`src/rtl/adder_operand_pipe.sv`:
```
// Two-stage elastic pipeline around an external 32-bit combinational adder.
// Stage 1 holds the operands that drive the adder; stage 2 holds the result, flags and a handoff count.
module adder_operand_pipe #(
  parameter int WIDTH = 32,
  parameter int CNT_W = 16
) (
  input  logic             clk,
  input  logic             rst_n,
  input  logic             in_valid,
  output logic             in_ready,
  input  logic [WIDTH-1:0] in_a,
  input  logic [WIDTH-1:0] in_b,
  input  logic             in_cin,
  output logic [WIDTH-1:0] add_a,
  output logic [WIDTH-1:0] add_b,
  output logic             add_cin,
  input  logic [WIDTH-1:0] add_s,
  input  logic             add_cout,
  output logic             out_valid,
  input  logic             out_ready,
  output logic [WIDTH-1:0] out_sum,
  output logic             out_cout,
  output logic             out_ovf,
  output logic             out_zero,
  output logic [CNT_W-1:0] ops_count
);

  // Valid/ready: a transfer occurs on a rising edge where valid && ready are both high;
  // the source holds its data stable while valid && !ready, and ready never looks at valid.
  logic             s1_valid_q, s1_valid_d;
  logic [WIDTH-1:0] a_q, a_d, b_q, b_d;
  logic             cin_q, cin_d;
  logic             out_valid_q, out_valid_d;
  logic [WIDTH-1:0] sum_q, sum_d;
  logic             cout_q, cout_d;
  logic             ovf_q, ovf_d;
  logic             zero_q, zero_d;
  logic [CNT_W-1:0] cnt_q, cnt_d;

  logic s2_free;
  logic in_fire;
  logic out_fire;
  logic s1_move;

  assign s2_free  = !out_valid_q || out_ready;
  assign in_ready = !s1_valid_q || s2_free;
  assign in_fire  = in_valid && in_ready;
  assign out_fire = out_valid_q && out_ready;
  assign s1_move  = s1_valid_q && s2_free;

  always_comb begin
    s1_valid_d = s1_valid_q;
    a_d        = a_q;
    b_d        = b_q;
    cin_d      = cin_q;
    if (in_fire) begin
      a_d        = in_a;
      b_d        = in_b;
      cin_d      = in_cin;
      s1_valid_d = 1'b1;
    end else if (s2_free) begin
      s1_valid_d = 1'b0;
    end
  end

  // Signed overflow: operands agree in sign but the sum does not; carry-in only acts through add_s.
  always_comb begin
    out_valid_d = out_valid_q;
    sum_d       = sum_q;
    cout_d      = cout_q;
    ovf_d       = ovf_q;
    zero_d      = zero_q;
    if (s1_move) begin
      sum_d       = add_s;
      cout_d      = add_cout;
      zero_d      = (add_s == '0);
      ovf_d       = (a_q[WIDTH-1] == b_q[WIDTH-1]) && (add_s[WIDTH-1] != a_q[WIDTH-1]);
      out_valid_d = 1'b1;
    end else if (out_ready) begin
      out_valid_d = 1'b0;
    end
  end

  always_comb begin
    cnt_d = cnt_q;
    if (out_fire && (cnt_q != '1)) begin
      cnt_d = cnt_q + CNT_W'(1);
    end
  end

  always_ff @(posedge clk) begin
    if (!rst_n) begin
      s1_valid_q  <= 1'b0;
      a_q         <= '0;
      b_q         <= '0;
      cin_q       <= 1'b0;
      out_valid_q <= 1'b0;
      sum_q       <= '0;
      cout_q      <= 1'b0;
      ovf_q       <= 1'b0;
      zero_q      <= 1'b0;
      cnt_q       <= '0;
    end else begin
      s1_valid_q  <= s1_valid_d;
      a_q         <= a_d;
      b_q         <= b_d;
      cin_q       <= cin_d;
      out_valid_q <= out_valid_d;
      sum_q       <= sum_d;
      cout_q      <= cout_d;
      ovf_q       <= ovf_d;
      zero_q      <= zero_d;
      cnt_q       <= cnt_d;
    end
  end

  assign add_a     = a_q;
  assign add_b     = b_q;
  assign add_cin   = cin_q;
  assign out_valid = out_valid_q;
  assign out_sum   = sum_q;
  assign out_cout  = cout_q;
  assign out_ovf   = ovf_q;
  assign out_zero  = zero_q;
  assign ops_count = cnt_q;

endmodule

```
`config.mk`:
```
export PLATFORM = ihp-sg13g2
export DESIGN_NAME = adder_operand_pipe
export DESIGN_NICKNAME = d
export VERILOG_FILES = /design/src/rtl/adder_operand_pipe.sv
export SDC_FILE = /design/constraint.sdc
export NUM_CORES = 1
export LEC_CHECK = 0
export ABC_CLOCK_PERIOD_IN_PS = 1000
export BUFFER_PORTS_ARGS = -buffer_cell sg13g2_buf_2
export CORE_AREA = 24 24 172 175
export CTS_BUF_LIST = sg13g2_buf_8
export CTS_CLUSTER_SIZE = 4
export DETAILED_ROUTE_END_ITERATION = 10
export DIE_AREA = 0 0 196 199
export HOLD_SLACK_MARGIN = 0.15
export PLACE_DENSITY = 0.8
export SLEW_MARGIN = 20
export SYNTH_ARGS = -nofsm -noshare
export SYNTH_HDL_FRONTEND = slang
export SYNTH_SLANG_ARGS = --single-unit
```
`constraint.sdc`:
```
create_clock -name clk -period 1 [get_ports clk]
set_input_delay 0.1 -clock clk [delete_from_list [all_inputs] [get_ports clk]]
set_output_delay 0.1 -clock clk [all_outputs]
set_load 0.01 [all_outputs]
```
## Word level (Yosys, flattened, before mapping)

Index checks and enable logic that the tools add are counted.

| storage, ports and cells | value |
|---|---|
| bits in registers | 118 |
| output and inout bits | 118 |

| operators by class | value |
|---|---|
| muxes and demuxes | 4 |
| equality and inequality tests | 3 |
| $add $sub $neg | 1 |
| reduce and logical (&&, ||, !) cells | 12 |

Operators by type and width:

| cell | number |
|---|---|
| $logic_not 32->1 | 1 |
| $add 16x1->16 const B | 1 |
| $ne 16x16->1 const B | 1 |
| $logic_and 1x1->1 | 5 |
| $mux 1 | 4 |
| $reduce_bool 2->1 | 2 |
| $logic_not 1->1 | 2 |
| $logic_or 1x1->1 | 2 |
| $eq 1x1->1 | 1 |
| $ne 1x1->1 | 1 |

## Logic depth before layout (Yosys ltp)

| logic depth | value |
|---|---|
| depth in word-level cells | 5 |
| mapped depth | 7 |

## Worst setup path before layout

No wires, ideal clock.

| timing path | value |
|---|---|
| path type | reg-to-reg |
| start point | register cnt_q[0], in the netlist ops_count[0] |
| end point | register cnt_q[11], in the netlist ops_count[11] |
| cell stages (with the launch flop) | 8 |
| clock period less this slack | 1131 ps |
| setup time | 122 ps |
| path buffers | 3 |
| path slack | -131 ps |
| required time | 878 ps |
| arrival | 1009 ps |
| path through | dfrbpq_1 > buf_8 > nand4_1 > buf_4 > or4_1 > buf_4 > nor3_2 > mux2_1 |

| on the way | value |
|---|---|
| cells in the longest elaborated chain, start to end | 2 |
| elaborated cells on any way between the ends | 3 |
| classes of those cells | add/sub: 1; eq/ne: 1; reduce/logical: 1 |

RTL lines:

| item | line | RTL |
|---|---|---|
| start: declaration | 38 | `logic [CNT_W-1:0] cnt_q, cnt_d;` |
| start signal: assignment | 113 | `cnt_q <= cnt_d;` |
| branches (longest 2 deep; another with $add 16x1->16) | n/a |  |

Parallel ways; which one is timed is not known.
A chain may end at the register's enable or synchronous reset.

## Worst setup path after layout

| timing path | value |
|---|---|
| start point | register cnt_q[2], in the netlist ops_count[2] |
| end point | register cnt_q[7], in the netlist ops_count[7] |

Same word-level chain as after synthesis.

==> out/qor.csv <==
stage,metric,value,unit
status,status,"complete, but fails checks",
status,violated checks,"max-fanout violations, negative setup slack",
final_layout,"most common cell after layout, fill and taps aside",buf_2,
worst_setup_path,Worst Reg-to-Reg Cells,7,
global_route,Overflow after GRT,0,
floorplanning,io pins,220,
worst_setup_path,Crit-path slowest cell,nor4_2,
worst_setup_path,CP peak stage delay,220,ps
place,DP Cell Count,888,
final_layout,final net count,1159,
synthesis,Yosys Warn Count,1,
timing,max-fanout violation count,1,
routing,Vias,5671,
worst_setup_path,crit-path max FO,3,
worst_setup_path,CP Capture Type,flop,
timing,crit share post-route,115.7,%
worst_setup_path,startpoint types,flop,
final_layout,sequential cell area,0.005792,sq mm
pwr,Power Density,800.2,mW/mm^2
place,placed inst area,0.01330,sq mm
final_layout,final instance area,0.01664,sq mm
worst_hold_path,hold_sp,add_s[20],
clocking,clock tree from TritonCTS,done,
routing,drt drc,0,
worst_setup_path,"delay-heaviest family, CP",buffers and inverters,
timing,min Tclk post-route,1157,ps
global_route,pin count of the biggest net entering global routing,17,
timing,worst clock skew,9.105,ps
worst_setup_path,CP Cell Sequence,nand4_1 -> buf_4 -> buf_8 -> buf_1 -> nor4_2 -> buf_1 -> a21oi_1,
clocking,Sink Count,118,
worst_setup_path,R2R Setup Slk,-160,ps
worst_setup_path,Worst EP required,1170,ps
final_layout,share of post-route cells with drive strength above 1,31.27,%
routing,Post-DRT Antenna Nets,0,
floorplanning,core area,0.02179,sq mm
floorplanning,Die ar.,0.03900,sq mm
worst_setup_path,CP Class,reg -> reg,
synthesis,"Seq/Total Area, Yosys",57.33,%
routing,Routed WL,31.56,mm
synthesis,Mapped Cells,499,
clocking,number of buffers created by CTS,49,
worst_setup_path,FF-to-FF End,ops_count[7],
routing,1st-pass router iterations,5,
routing,Via density,5.325,
clocking,"Clk pin slew, worst setup/hold paths",30,ps
synthesis,Synth Cell Area,0.01008,sq mm
worst_setup_path,worst r2r src,ops_count[2],
place,Port Buf Inserts,219,
clocking,maximum clock insertion buffer count,3,
place,GP Congestion,0.6000,
final_layout,# diodes,0,
worst_setup_path,CP Depth,7,
clocking,Clock Tree Root,buf_8,
synthesis,Cell variety after synth,32,
final_layout,fin cells,1065,
routing,initial DRC count,388,
final_layout,multi-input logic area,0.003798,sq mm
pwr,Max VDD drop,25.19,mV
global_route,overall global routing resource usage,10.25,%
worst_hold_path,worst hold path depth,3,
timing,worst slew pin tran,229.1,ps
floorplanning,n_taps,0,
final_layout,fill cell count,787,
floorplanning,Die X,196,um
worst_setup_path,"Arr. time, crit path",1330,ps
global_route,vias in the first global route,5769,
timing,Rel. slew slack,90.86,%
synthesis,Seq cells post-synth,118,
floorplanning,starting density of the core,46.26,%
timing,RSZ-0062 raised after global routing,yes,
floorplanning,die span in y,199,um
global_route,initial antenna violation count,0,
synthesis,Avg Inst Size Synth,20.21,sq um
pwr,Leak Pwr,499.1,nW
worst_hold_path,Worst Hold Class,in -> reg,
flow_run,max-cap violation count,0,
place,DP Worst Slack,-116.1,ps
clocking,clock latency on the worst-skew pair,300,ps
clocking,H-Tree Depth,5,
timing,max-slew violations,0,
timing,final setup fails,31,
worst_setup_path,Crit path top cell by count,buf_1,
timing,final hold viol count,0,
place,post-DP HPWL,19.58,mm
global_route,first-pass GRT wire length,44.25,mm
timing,"Worst Setup Slack, final",-156.5,ps
final_layout,"commonest non-fill, non-tap cells in the layout","227 x buf_2, 118 x tiehi, 112 x dfrbpq_1, 96 x dlygate4sd3_1, 74 x buf_1",
final_layout,Synth-to-Final Area Change,65.02,%
floorplanning,num rows,39,
worst_setup_path,Critical path buffers and inverters,4,
routing,WL/cell,29.63,um
timing,fmax,864.7,MHz
worst_hold_path,hold path endpoint,out_sum[20],
==> worst min-delay path: cells and delay by family <==
| family | cells | cell delay, ps |
|---|---|---|
| and+or+nand+nor | 1 | 60 |
| AOI/OAI and AO/OA | 1 | 50 |
| buffers and inverters | 1 | 220 |
==> cell usage after synthesis <==
cell | n | area (sq um)
a21oi_1 | 42 | 381.0
a21oi_2 | 3 | 43.55
a221oi_1 | 1 | 14.52
and2_1 | 70 | 635.0
and3_1 | 2 | 25.40
and4_1 | 1 | 14.52
buf_1 | 19 | 137.9
buf_16 | 6 | 272.2
buf_2 | 7 | 63.50
buf_4 | 2 | 29.03
buf_8 | 3 | 70.76
dfrbpq_1 | 118 | 5781
inv_1 | 9 | 48.99
mux2_1 | 66 | 1198
nand2_1 | 43 | 312.1
nand2_2 | 2 | 21.77
nand2b_1 | 2 | 18.14
nand3_1 | 42 | 381.0
nand3b_1 | 3 | 38.10
nand4_1 | 8 | 87.09
nor2_1 | 6 | 43.55
nor2_2 | 1 | 10.89
nor2b_1 | 1 | 9.072
nor3_1 | 10 | 90.72
nor3_2 | 2 | 32.66
nor4_1 | 7 | 76.20
nor4_2 | 1 | 21.77
o21ai_1 | 13 | 117.9
or2_1 | 2 | 18.14
or3_1 | 3 | 38.10
or4_1 | 3 | 43.55
tiehi | 1 | 7.258
==> cells by family (layout without fill, tap and decap cells) <==
logic type	Yosys count	count (layout)	share of synthesized area, %
buf+inv	46	495	6.172
compound gates	59	59	5.525
mux	66	66	11.88
other cells	1	118	0.07198
flops	118	118	57.33
simple gates	209	209	19.02
==> through the flow <==
stage          util, %  hold slack [ps]  TNS (ps)  power (mW)
5_1_grt          76.34            168.0     -4826       13.70
2_1_floorplan        -            203.3     -2834       7.295
3_5_place_dp     61.02            287.2    -884.9       7.738
6_report         76.34            174.2     -1699       13.31
3_3_place_gp     61.02            282.7    -716.6       7.715
4_1_cts          75.12            140.7    -858.8       13.25
==> repair_timing <==
item / 4_1_cts / 5_1_grt
setup buffers: 10 / 18
pin swaps: 9 / 22
setup endpoints to repair: 66 / 106
hold endpoints to repair: 103 / 5
resized for setup: 10 / 40
hold buffers: 101 / 5
==> registers in the layout (all words and copies together) (netlist names) <==
signal      cells
add_a          32
add_b          32
out_sum        32
ops_count      16
add_cin         1
out_cout        1
out_ovf         1
out_valid       1
out_zero        1
s1_valid_q      1
==> metal layers <==
layer	global-route usage (%)	part of all wire [%]	vias to the layer above	routed length [um]
Metal3	14.39	39	203	12450
Metal5	0	0.025	-	8
Metal4	0.5501	4.4	2	1387
Metal2	27.76	56	2641	17710
Metal1	-	-	2825	-
==> cell type report <==
class                           instances  share of cell area (%)
Inverter                                9                  0.2944
Sequential cell                       118                   34.81
Timing Repair Buffer                  427                   29.65
Clock inverter                         10                  0.3272
Tie cell                              118                   5.147
Clock buffer                           49                   6.947
Multi-Input combinational cell        334                   22.82
==> worst max-delay path by stage <==
stage                       startpoint       endpoint
after detailed placement  ops_count[2]  ops_count[14]
final                     ops_count[2]   ops_count[7]
after CTS                 ops_count[3]  ops_count[11]
after global routing      ops_count[2]   ops_count[7]
after global placement    ops_count[3]  ops_count[14]
after floorplan           ops_count[0]  ops_count[11]
==> where the power goes <==
part           total, mW  switching (mW)  internal [mW]
Sequential          6.75          0.0845           6.66
Combinational       1.31           0.546          0.768
Clock               5.25            1.65           3.60
Total               13.3            2.28           11.0
No activity file was read; power rests on OpenSTA's default activity.
